===== src/rtl/reg_op_sequencer.sv =====
// ---------------------------------------------------------------------------
// reg_op_sequencer
//
// Purpose:
//   Command-driven controller for the 4-bit PicoComputer `register` unit.
//   Accepts one operation per valid/ready handshake and expands it into a
//   train of single-cycle control pulses (cl/ld/inc/dec/sr/sl) with the
//   matching serial-in bit (ir/il) or parallel load data (in). The
//   register's output is read back so rotates can feed the outgoing bit
//   back in.
//
// Ports:
//   clk           system clock, rising edge
//   rst_n         asynchronous active-low reset
//   cmd_valid_i   command offered
//   cmd_ready_o   command can be accepted (IDLE only)
//   cmd_op_i[2:0] opcode: CLR, LD, INC, DEC, SHR, SHL, ROR, ROL
//   cmd_data_i    LD value; bit 0 is the SHR/SHL fill bit
//   cmd_cnt_i     step count for INC..ROL
//   reg_q_i       register output read-back
//   cl_o..sl_o    register controls, at most one high per cycle
//   ir_o / il_o   serial bit into register bit 3 (sr) / bit 0 (sl)
//   in_o          parallel load data, nonzero only during an LD pulse
//   busy_o        high in RUN and DONE
//   done_o        one-cycle completion pulse
// ---------------------------------------------------------------------------
module reg_op_sequencer (
    input  logic       clk,
    input  logic       rst_n,
    input  logic       cmd_valid_i,
    output logic       cmd_ready_o,
    input  logic [2:0] cmd_op_i,
    input  logic [3:0] cmd_data_i,
    input  logic [3:0] cmd_cnt_i,
    input  logic [3:0] reg_q_i,
    output logic       cl_o,
    output logic       ld_o,
    output logic       inc_o,
    output logic       dec_o,
    output logic       sr_o,
    output logic       sl_o,
    output logic       ir_o,
    output logic       il_o,
    output logic [3:0] in_o,
    output logic       busy_o,
    output logic       done_o
);

    localparam logic [2:0] OP_CLR = 3'b000;
    localparam logic [2:0] OP_LD  = 3'b001;
    localparam logic [2:0] OP_INC = 3'b010;
    localparam logic [2:0] OP_DEC = 3'b011;
    localparam logic [2:0] OP_SHR = 3'b100;
    localparam logic [2:0] OP_SHL = 3'b101;
    localparam logic [2:0] OP_ROR = 3'b110;
    localparam logic [2:0] OP_ROL = 3'b111;

    typedef enum logic [1:0] {
        ST_IDLE = 2'd0,
        ST_RUN  = 2'd1,
        ST_DONE = 2'd2
    } state_t;

    state_t     state_q, state_d;
    logic [2:0] op_q, op_d;
    logic [3:0] data_q, data_d;
    logic [3:0] rem_q, rem_d;
    logic [3:0] load_cnt;
    logic       run;

    // Only bits 0 and 3 of the register are needed (rotate feedback).
    logic unused_reg_bits;
    assign unused_reg_bits = ^reg_q_i[2:1];

    // CLR and LD are always a single pulse regardless of the count field.
    assign load_cnt = (cmd_op_i == OP_CLR || cmd_op_i == OP_LD) ? 4'd1 : cmd_cnt_i;

    always_comb begin
        state_d = state_q;
        op_d    = op_q;
        data_d  = data_q;
        rem_d   = rem_q;
        case (state_q)
            ST_IDLE: begin
                if (cmd_valid_i) begin
                    op_d    = cmd_op_i;
                    data_d  = cmd_data_i;
                    rem_d   = load_cnt;
                    // A zero count skips RUN and completes on the next cycle.
                    state_d = (load_cnt != 4'd0) ? ST_RUN : ST_DONE;
                end
            end
            ST_RUN: begin
                rem_d = rem_q - 4'd1;
                if (rem_q == 4'd1) begin
                    state_d = ST_DONE;
                end
            end
            ST_DONE: begin
                state_d = ST_IDLE;
            end
            default: begin
                state_d = ST_IDLE;
            end
        endcase
    end

    always_ff @(posedge clk or negedge rst_n) begin
        if (!rst_n) begin
            state_q <= ST_IDLE;
            op_q    <= 3'd0;
            data_q  <= 4'd0;
            rem_q   <= 4'd0;
        end else begin
            state_q <= state_d;
            op_q    <= op_d;
            data_q  <= data_d;
            rem_q   <= rem_d;
        end
    end

    // Controls decode from the registered state and op; because the state
    // register is cleared asynchronously, reset silences them immediately.
    assign run         = (state_q == ST_RUN);
    assign cmd_ready_o = (state_q == ST_IDLE);
    assign busy_o      = (state_q == ST_RUN) || (state_q == ST_DONE);
    assign done_o      = (state_q == ST_DONE);

    assign cl_o  = run && (op_q == OP_CLR);
    assign ld_o  = run && (op_q == OP_LD);
    assign inc_o = run && (op_q == OP_INC);
    assign dec_o = run && (op_q == OP_DEC);
    assign sr_o  = run && (op_q == OP_SHR || op_q == OP_ROR);
    assign sl_o  = run && (op_q == OP_SHL || op_q == OP_ROL);

    // Rotates sample the live register output each step, so a multi-step
    // rotate always feeds back the bit that is currently shifting out.
    assign ir_o = sr_o && ((op_q == OP_ROR) ? reg_q_i[0] : data_q[0]);
    assign il_o = sl_o && ((op_q == OP_ROL) ? reg_q_i[3] : data_q[0]);
    assign in_o = ld_o ? data_q : 4'h0;

endmodule


===== config.mk =====
export PLATFORM = ihp-sg13g2
export DESIGN_NAME = reg_op_sequencer
export DESIGN_NICKNAME = d
export VERILOG_FILES = /design/src/rtl/reg_op_sequencer.sv
export SDC_FILE = /design/constraint.sdc
export NUM_CORES = 1
export LEC_CHECK = 0
export BUFFER_PORTS_ARGS = -buffer_cell sg13g2_buf_2
export CORE_MARGIN = 17
export CORE_UTILIZATION = 35
export DETAILED_ROUTE_END_ITERATION = 8
export SYNTH_ARGS = -nofsm -noshare
export SYNTH_HDL_FRONTEND = slang
export SYNTH_SLANG_ARGS = --single-unit

===== constraint.sdc =====
create_clock -name clk -period 1.26 [get_ports clk]
set_clock_uncertainty 0.05 [all_clocks]
set_input_delay 0.252 -clock clk [delete_from_list [all_inputs] [get_ports clk]]
set_output_delay 0.252 -clock clk [all_outputs]
set_load 0.03 [all_outputs]

==> out/summary.txt, run 1 <==
status - finished, final reports clean
Fin Setup TNS - 0 ps
P&R area growth vs syn - 25.32%
Critical Path Fanout Max - 5
max-fanout violation count - 0
number of buffers inserted by port buffering - 30
post-layout minimum cycle time - 1193 ps
CTS sink cnt - 13
Die Height - 97.83 um
most frequent cells in the layout - 31 x buf_2, 10 x buf_1, 9 x dfrbpq_1
Area after DPL - 0.001629 mm2
final hold vios - 0
Starting Density - 37.22%
Core ar. - 0.003832 mm2
CP Data Arrival Time - 890 ps
CP Capture Type - output port
die area - 0.009571 mm2
final setup fails - 0
RSZ-0062 raised after global routing - yes
wire length on Metal2 - 1793 um
Worst Hold Class - in2reg
Peak VDD IR - 10560 uV
CTS tree - done
Clock Latency Late Sink - 170 ps
Syn Inst Count - 86
f_max - 0.8381 GHz
hold_ws - 179.4 ps
design area - 0.001787 mm2
DRT Wirelength - 2772 um
synth warn - 1
Post-DP HPWL - 2250 um
first-pass GRT wire length - 4140 um
Longest Clk Path Bufs - 2
TritonRoute pass-1 iters - 4
cts hold-fix bufs - 0
via count - 710
n_taps - 0
WS Path Type - reg2out
mux cell area share after synthesis - 6.361%
Worst Path Required - 960 ps
layout cell share with drive strength beyond 1 - 36.43%
Ant. Diodes - 0
worst rel slew slack - 91.39%
Max-cap violations - 0
fin. max-slew vios - 0
measured slew at the worst slew-check pin - 215.8 ps
Post-Syn Area per Cell - 16.58 um2
Netlist Area Pre-Place - 0.001426 mm2
Metal4 wire length - 28 um
H-tree depth - 1
main combinational cell family by area after synthesis - simple AND/OR/NAND/NOR gates
1st-iter DRT viols - 30
power density over cell area - 1060 mW/mm2
Clk pin slew, worst setup/hold paths - 80 ps
initial antenna violation count - 0
Final #Nets - 148
largest net degree at the start of global routing - 9
simple-gate area share of the yosys netlist - 30.92%
Metal3 WL - 950 um
Final Cycle Share - 94.70%
DR DRC count - 0
LEAKAGE - 139.5 nW
most common cell after layout, fill and taps aside - buf_2
total track usage - 3.907%
num rows - 16
register area share after synthesis - 44.66%
Top Metal Used - Metal4
DR vias/cell - 5.504
total global routing overflow - 0
Num CTS Buffers - 3
Die W - 97.83 um
Critical Path Start Type - flip-flop
vias in the first global route - 708
Mapped Nets - 104
RePlAce Congestion - 0.4595
CTS root buf - buf_2
wire per inst - 21.49 um
Post-DRT Antenna Nets - 0
XOR/XNOR Fraction of Synth Area - 0%
area fraction in compound gates after synthesis - 8.140%
IO Count - 33
Cell variety after synth - 23
Synth Register Bits - 13
## timing repair
item                       4_1_cts  5_1_grt
setup buffers                    1        5
gates cloned                     0        0
resized for setup                4       13
pin swaps                        1        5
setup endpoints to repair        6       12
## Yosys cell counts
library cell	count	area [um2]
or2_1	3	27.22
nand4_1	1	10.89
o21ai_1	6	54.43
inv_1	5	27.22
nor2_1	6	43.55
nand2_1	8	58.06
nand3_1	5	45.36
nor3_1	6	54.43
nor2b_1	4	36.29
a221oi_1	1	14.52
nand2_2	1	10.89
mux2_1	5	90.72
and2_1	6	54.43
nor2_2	1	10.89
buf_16	2	90.72
dfrbpq_1	13	636.9
a21oi_1	4	36.29
nor4_2	1	21.77
and2_2	1	10.89
and3_1	1	12.70
a22oi_1	1	10.85
buf_8	1	23.59
nor4_1	4	43.55
## sequential cells by signal, summed over array words and instances, names as in the netlist
register / count
data_q: 4
op_q: 3
rem_q: 4
state_q: 2
## final cells by class
| class | count | area (um2) |
|---|---|---|
| clock buffers | 3 | 27.22 |
| clock inverters | 1 | 5.443 |
| fillers | 231 | 2045 |
| inverters | 5 | 34.47 |
| multi-input cells | 65 | 655.0 |
| flip-flops and latches | 13 | 644.1 |
| repair buffers | 42 | 420.9 |
## power breakdown
part	internal [mW]	total [mW]	switching, mW
sequential	0.848	0.978	0.130
combinational	0.359	0.781	0.422
clock	0.0503	0.134	0.0835
total	1.26	1.89	0.636
## critical path, cell delays in order, from the launching register on
cell,delay (ps)
dfrbpq_2,230
inv_2,60
nor4_2,110
buf_2,120
and2_1,110
buf_8,90
## metrics by stage
step / instances / total power [mW] / setup slack (ps) / util [%]
2_1_floorplan: 86 / 1.573 / 16.52 / -
4_1_cts: 124 / 1.827 / 4.651 / 43.94
5_1_grt: 129 / 2.013 / -32.28 / 46.64
6_report: 129 / 1.894 / 66.84 / 46.64
3_3_place_gp: 119 / 1.665 / 167.9 / 42.52
3_5_place_dp: 119 / 1.680 / 151.7 / 42.52
## metal layers
layer	vias to the layer above	global-route usage (%)
Metal2	306	11.33
Metal5	-	0
Metal4	0	0
Metal1	394	-
Metal3	10	5.130
## cells by family (layout without fill, tap and decap cells)
group                  Yosys count  in the layout
and+or+nand+nor                 48             48
muxes                            5              5
DFF                             13             13
AOI/OAI and AO/OA               12             12
buffers and inverters            8             51
## final timing paths
kind	to	startpoint	slack, ps	cells past startpoint
hold / removal	op_q[0]$_DFFE_PN0P_	cmd_op_i[0]	180	3
setup / recovery	in_o[3]	op_q[0]$_DFFE_PN0P_	70	5
hold reg to reg	data_q[2]$_DFFE_PN0P_	data_q[2]$_DFFE_PN0P_	280	1
setup reg to reg	data_q[0]$_DFFE_PN0P_	state_q[0]$_DFFE_PN0P_	200	5
min in group asynchronous	op_q[0]$_DFFE_PN0P_	rst_n	250	1
max in group asynchronous	rem_q[2]$_DFFE_PN0P_	rst_n	620	2
Note: power is estimated with default switching activity, not from simulation.
==> inputs of run 2 (changes only) <==
- CTS_CLUSTER_DIAMETER: unset -> 40
- PLACE_DENSITY: unset -> 0.68
==> out/summary.txt, run 2 (synthesis gave the netlist of run 1 again) <==
status - finished, final reports clean (unchanged)
die area - 0.009571 mm2 (unchanged)
layout cell share with drive strength beyond 1 - 38.06% (was 36.43%)
DR vias/cell - 5.985 (was 5.504)
Finished Layout Cells - 134 (was 129)
CTS tree - done (unchanged)
DRT Wirelength - 3287 um (was 2772 um)
DR DRC count - 0 (unchanged)
Core ar. - 0.003832 mm2 (unchanged)
R2R setup slack - 110 ps (was 200 ps)
CTS sink cnt - 13 (unchanged)
Worst Hold Class - in2reg (unchanged)
vias in the first global route - 796 (was 708)
Post-DP HPWL - 2463 um (was 2250 um)
RR Startpoint - state_q[1]$_DFFE_PN0P_ (was state_q[0]$_DFFE_PN0P_)
WS Path Type - reg2out (unchanged)
TritonRoute pass-1 iters - 4 (unchanged)
Die W - 97.83 um (unchanged)
largest net degree at the start of global routing - 9 (unchanged)
initial antenna violation count - 0 (unchanged)
total track usage - 4.758% (was 3.907%)
Starting Density - 37.22% (unchanged)
Clk pin slew, worst setup/hold paths - 80 ps (about the same)
fin. max-slew vios - 0 (unchanged)
pre-CTS WS - 119.7 ps (was 151.7 ps)
max-fanout violation count - 0 (unchanged)
CP Capture Type - output port (unchanged)
Longest Clk Path Bufs - 2 (unchanged)
power density over cell area - 1073 mW/mm2 (was 1060 mW/mm2)
r2r endpoint - op_q[0]$_DFFE_PN0P_ (was data_q[0]$_DFFE_PN0P_)
IO Count - 33 (unchanged)
final setup fails - 0 (unchanged)
Worst Hold Launch - cmd_op_i[1] (was cmd_op_i[0])
wire per inst - 24.53 um (was 21.49 um)
Regs by FF count - data_q (4), rem_q (4), op_q (3) (unchanged)
design area - 0.001843 mm2 (was 0.001787 mm2)
CP Data Arrival Time - 930 ps (was 890 ps)
Num CTS Buffers - 3 (unchanged)
Max-cap violations - 0 (unchanged)
number of buffers inserted by port buffering - 30 (unchanged)
LEAKAGE - 137.3 nW (was 139.5 nW)
Critical Path Start Type - flip-flop (unchanged)
final core utilization - 48.11% (was 46.64%)
worst rel slew slack - 93.00% (was 91.39%)
first-pass GRT wire length - 4924 um (was 4140 um)
via count - 802 (was 710)
n_taps - 0 (unchanged)
Worst Path Required - 960 ps (about the same)
RePlAce Congestion - 0.4583 (was 0.4595)
Area after DPL - 0.001631 mm2 (was 0.001629 mm2)
total global routing overflow - 0 (unchanged)
H-tree depth - 1 (unchanged)
cts hold-fix bufs - 0 (unchanged)
hold depth - 3 (unchanged)
Clock Latency Late Sink - 170 ps (about the same)
Final Cycle Share - 97.45% (was 94.70%)
1st-iter DRT viols - 83 (was 30)
Ant. Diodes - 0 (unchanged)
num rows - 16 (unchanged)
RSZ-0062 raised after global routing - yes (unchanged)
Peak VDD IR - 4793 uV (was 10560 uV)
f_max - 0.8144 GHz (was 0.8381 GHz)
P&R area growth vs syn - 29.26% (was 25.32%)
Worst Hold End - op_q[1]$_DFFE_PN0P_ (was op_q[0]$_DFFE_PN0P_)
Final #Nets - 153 (was 148)
Setup WS post-layout - 32.08 ps (was 66.84 ps)
R2R depth - 7 (was 5)
final hold vios - 0 (unchanged)
measured slew at the worst slew-check pin - 175.6 ps (was 215.8 ps)
most frequent cells in the layout - 33 x buf_2, 13 x buf_1, 8 x dfrbpq_1 (was 31 x buf_2, 10 x buf_1, 9 x dfrbpq_1)
Placed Cells - 119 (unchanged)
CTS root buf - buf_2 (unchanged)
post-layout minimum cycle time - 1228 ps (was 1193 ps)
Post-DRT Antenna Nets - 0 (unchanged)
Critical Path Fanout Max - 5 (unchanged)
most common cell after layout, fill and taps aside - buf_2 (unchanged)
Die Height - 97.83 um (unchanged)
-- run 2: metal layers --
| metal | wire length, um | global-route usage, % | part of all wire (%) | vias up |
|---|---|---|---|---|
| Metal5 | 0 | 0 | 0 | - |
| Metal1 | - | - | - | 404 |
| Metal3 | 1236 | 6.218 | 38 | 27 |
| Metal2 | 1907 | 13.83 | 58 | 371 |
| Metal4 | 142 | 0 | 4.3 | 0 |
-- run 2: worst max-delay path, cell delays in order (launching register included) --
cell	delay, ps
dfrbpq_2	220
inv_4	30
nand2_2	60
buf_2	110
nor4_2	170
buf_2	170
-- run 2: worst max-delay path by stage --
stage	from	end	slack [ps]
after floorplan	state_q[1]$_DFFE_PN0P_	in_o[0]	20
after global placement	op_q[0]$_DFFE_PN0P_	in_o[0]	180
after detailed placement	op_q[0]$_DFFE_PN0P_	in_o[3]	120
after CTS	state_q[0]$_DFFE_PN0P_	il_o	4
after global routing	state_q[1]$_DFFE_PN0P_	il_o	-30
final	state_q[1]$_DFFE_PN0P_	inc_o	30
-- run 2: report_power, final --
group	switching, mW	internal (mW)
combinational	0.476	0.385
sequential	0.132	0.851
clock	0.0849	0.0503
total	0.692	1.29
-- run 2: final cells by class --
class                           instances  area (um2)
Timing Repair Buffer                   47       460.9
Clock inverter                          1       5.443
Fill cell                             227        1989
Multi-Input combinational cell         65       665.9
Sequential cell                        13       645.9
Inverter                                5       38.10
Clock buffer                            3       27.22
-- run 2: through the flow --
stage	total power [mW]	TNS, ps	hold slack, ps
2_1_floorplan	1.573	0	247.8
3_3_place_gp	1.668	0	257.9
3_5_place_dp	1.700	0	263.1
4_1_cts	1.878	0	188.0
5_1_grt	2.094	-67.96	186.0
6_report	1.979	0	194.9
-- run 2: timing repair --
action                     CTS  global route
setup buffers                2             9
setup endpoints to repair   10            12
pin swaps                    1             3
resized for setup           11            10
==> inputs of run 3 (changes only) <==
- RECOVER_POWER: unset -> 100
==> out/summary.txt, run 3 (synthesis gave the netlist of run 1 again) <==
status - finished, final reports clean (unchanged)
layout cell share with drive strength beyond 1 - 35.82% (was 38.06%)
Ant. Diodes - 0 (unchanged)
power density over cell area - 1074 mW/mm2 (was 1073 mW/mm2)
Gate power share - 43.4% (was 43.5%)
most common cell after layout, fill and taps aside - buf_2 (unchanged)
Worst Path Required - 960 ps (about the same)
total track usage - 4.758% (unchanged)
Critical Path Start Type - flip-flop (unchanged)
Die W - 97.83 um (unchanged)
CP Data Arrival Time - 920 ps (was 930 ps)
Final #Nets - 153 (unchanged)
hold_ws - 193.7 ps (was 194.9 ps)
Final Cycle Share - 97.33% (was 97.45%)
clock share of power - 6.9% (was 6.8%)
num rows - 16 (unchanged)
RSZ-0062 raised after global routing - yes (unchanged)
cell family with most CP delay - buffers and inverters (unchanged)
Regs by FF count - data_q (4), rem_q (4), op_q (3) (unchanged)
Clock Latency Late Sink - 170 ps (about the same)
Worst Hold Class - in2reg (unchanged)
LEAKAGE - 137.1 nW (was 137.3 nW)
Critical Path Fanout Max - 5 (unchanged)
Fin Setup TNS - 0 ps (unchanged)
largest net degree at the start of global routing - 9 (unchanged)
Most Frequent Cell on Critical Path - buf_2 (unchanged)
number of buffers inserted by port buffering - 30 (unchanged)
fin. max-slew vios - 0 (unchanged)
Longest Clk Path Bufs - 2 (unchanged)
pre-CTS WS - 119.7 ps (unchanged)
via count - 804 (was 802)
measured slew at the worst slew-check pin - 230.1 ps (was 175.6 ps)
first-pass GRT wire length - 4924 um (unchanged)
wire per inst - 24.51 um (was 24.53 um)
DR DRC count - 0 (unchanged)
worst rel slew slack - 90.82% (was 93.00%)
fill cell count - 229 (was 227)
slowest stage delay, CP - 220 ps (about the same)
P&R area growth vs syn - 28.88% (was 29.26%)
Metal3 WL - 1229 um (was 1236 um)
Metal4 wire length - 150 um (was 142 um)
TritonRoute pass-1 iters - 4 (unchanged)
1st-iter DRT viols - 87 (was 83)
Peak VDD IR - 4790 uV (was 4793 uV)
post-layout minimum cycle time - 1226 ps (was 1228 ps)
CTS sink cnt - 13 (unchanged)
Clk pin slew, worst setup/hold paths - 80 ps (about the same)
most frequent cells in the layout - 31 x buf_2, 15 x buf_1, 8 x dfrbpq_1 (was 33 x buf_2, 13 x buf_1, 8 x dfrbpq_1)
CP Capture Type - output port (unchanged)
final core utilization - 47.96% (was 48.11%)
RePlAce Congestion - 0.4583 (unchanged)
IO Count - 33 (unchanged)
initial antenna violation count - 0 (unchanged)
Core ar. - 0.003832 mm2 (unchanged)
Die Height - 97.83 um (unchanged)
sequential fraction of design power - 49.7% (was 49.6%)
slowest CP cell - dfrbpq_2 (unchanged)
Num CTS Buffers - 3 (unchanged)
Max-cap violations - 0 (unchanged)
wire length on Metal2 - 1905 um (was 1907 um)
Pint - 1.283 mW (was 1.286 mW)
Post-DRT Antenna Nets - 0 (unchanged)
total global routing overflow - 0 (unchanged)
f_max - 0.8154 GHz (was 0.8144 GHz)
final setup fails - 0 (unchanged)
WP buf/inv - 3 (unchanged)
CP Cell Sequence - inv_4 -> nand2_2 -> buf_2 -> nor4_2 -> buf_2 (unchanged)
final hold vios - 0 (unchanged)
WS Path Type - reg2out (unchanged)
Starting Density - 37.22% (unchanged)
n_taps - 0 (unchanged)
CTS root buf - buf_2 (unchanged)
H-tree depth - 1 (unchanged)
DRT Wirelength - 3285 um (was 3287 um)
cts hold-fix bufs - 0 (unchanged)
DR vias/cell - 6.000 (was 5.985)
max-fanout violation count - 0 (unchanged)
Sw Ratio - 34.99% (about the same)
Net Sw Power - 0.6907 mW (was 0.6924 mW)
Setup WS post-layout - 33.63 ps (was 32.08 ps)
die area - 0.009571 mm2 (unchanged)
vias in the first global route - 796 (unchanged)
Post-DP HPWL - 2463 um (unchanged)
total power - 1.974 mW (was 1.979 mW)
CTS tree - done (unchanged)
## run 3: cell types whose count changed in the layout (fill, tap and decap cells not counted)
cell | previous run | this run
buf_1 | 13 | 15
and2_2 | 1 | 0
buf_2 | 33 | 31
and2_1 | 6 | 7
## run 3: cell type report
type / instances / area, um2 / share of cell area (%)
multi-input cells: 65 / 664.1 / 36.13
inverters: 5 / 38.10 / 2.073
repair buffers: 47 / 457.2 / 24.88
clock buffers: 3 / 27.22 / 1.481
clock inverters: 1 / 5.443 / 0.2961
flip-flops and latches: 13 / 645.9 / 35.14
## run 3: stage by stage
step                      cell area [um2]  std cells
after detailed placement             1631        119
final                                1838        134
after global routing                 1838        134
after CTS                            1725        125
after global placement               1631        119
after floorplan                      1426         86
## run 3: power by group through the flow
stage	Sequential [mW]	Clock, mW	Combinational (mW)
finish	0.981	0.135	0.857
global route	0.997	0.151	0.943
CTS	0.982	0.140	0.756
detailed placement	0.977	0	0.724
global placement	0.968	0	0.700
floorplan	0.945	0	0.628
## run 3: worst register-to-register path, stage delays in order, from the launching register on
cell and delay, ps:
dfrbpq_2 220, buf_1 90, buf_1 120, nor2_2 80
and2_1 170, buf_2 170, buf_1 110, o21ai_1 70
## run 3: repair_timing
action,in CTS,in global routing
endpoints found under the setup margin,10,12
gates resized for setup,11,10
pin swaps,1,3
gates cloned,0,0
setup buffers,2,9
endpoints found under the hold margin,0,0
## run 3: layer usage
metal / GRT usage, % / vias up / part of all wire, %
Metal1: - / 404 / -
Metal2: 13.83 / 367 / 58
Metal3: 6.218 / 33 / 37
Metal4: 0 / 0 / 4.6
Metal5: 0 / - / 0
## run 3: worst paths after layout
check,depth (start not counted),startpoint,slack [ps],to
min,3,cmd_op_i[1],190,op_q[1]$_DFFE_PN0P_
min reg2reg,1,data_q[3]$_DFFE_PN0P_,290,data_q[3]$_DFFE_PN0P_
max in group asynchronous,2,rst_n,550,op_q[2]$_DFFE_PN0P_
max reg2reg,7,state_q[1]$_DFFE_PN0P_,80,op_q[0]$_DFFE_PN0P_
min in group asynchronous,1,rst_n,310,op_q[0]$_DFFE_PN0P_
max,5,state_q[1]$_DFFE_PN0P_,30,inc_o
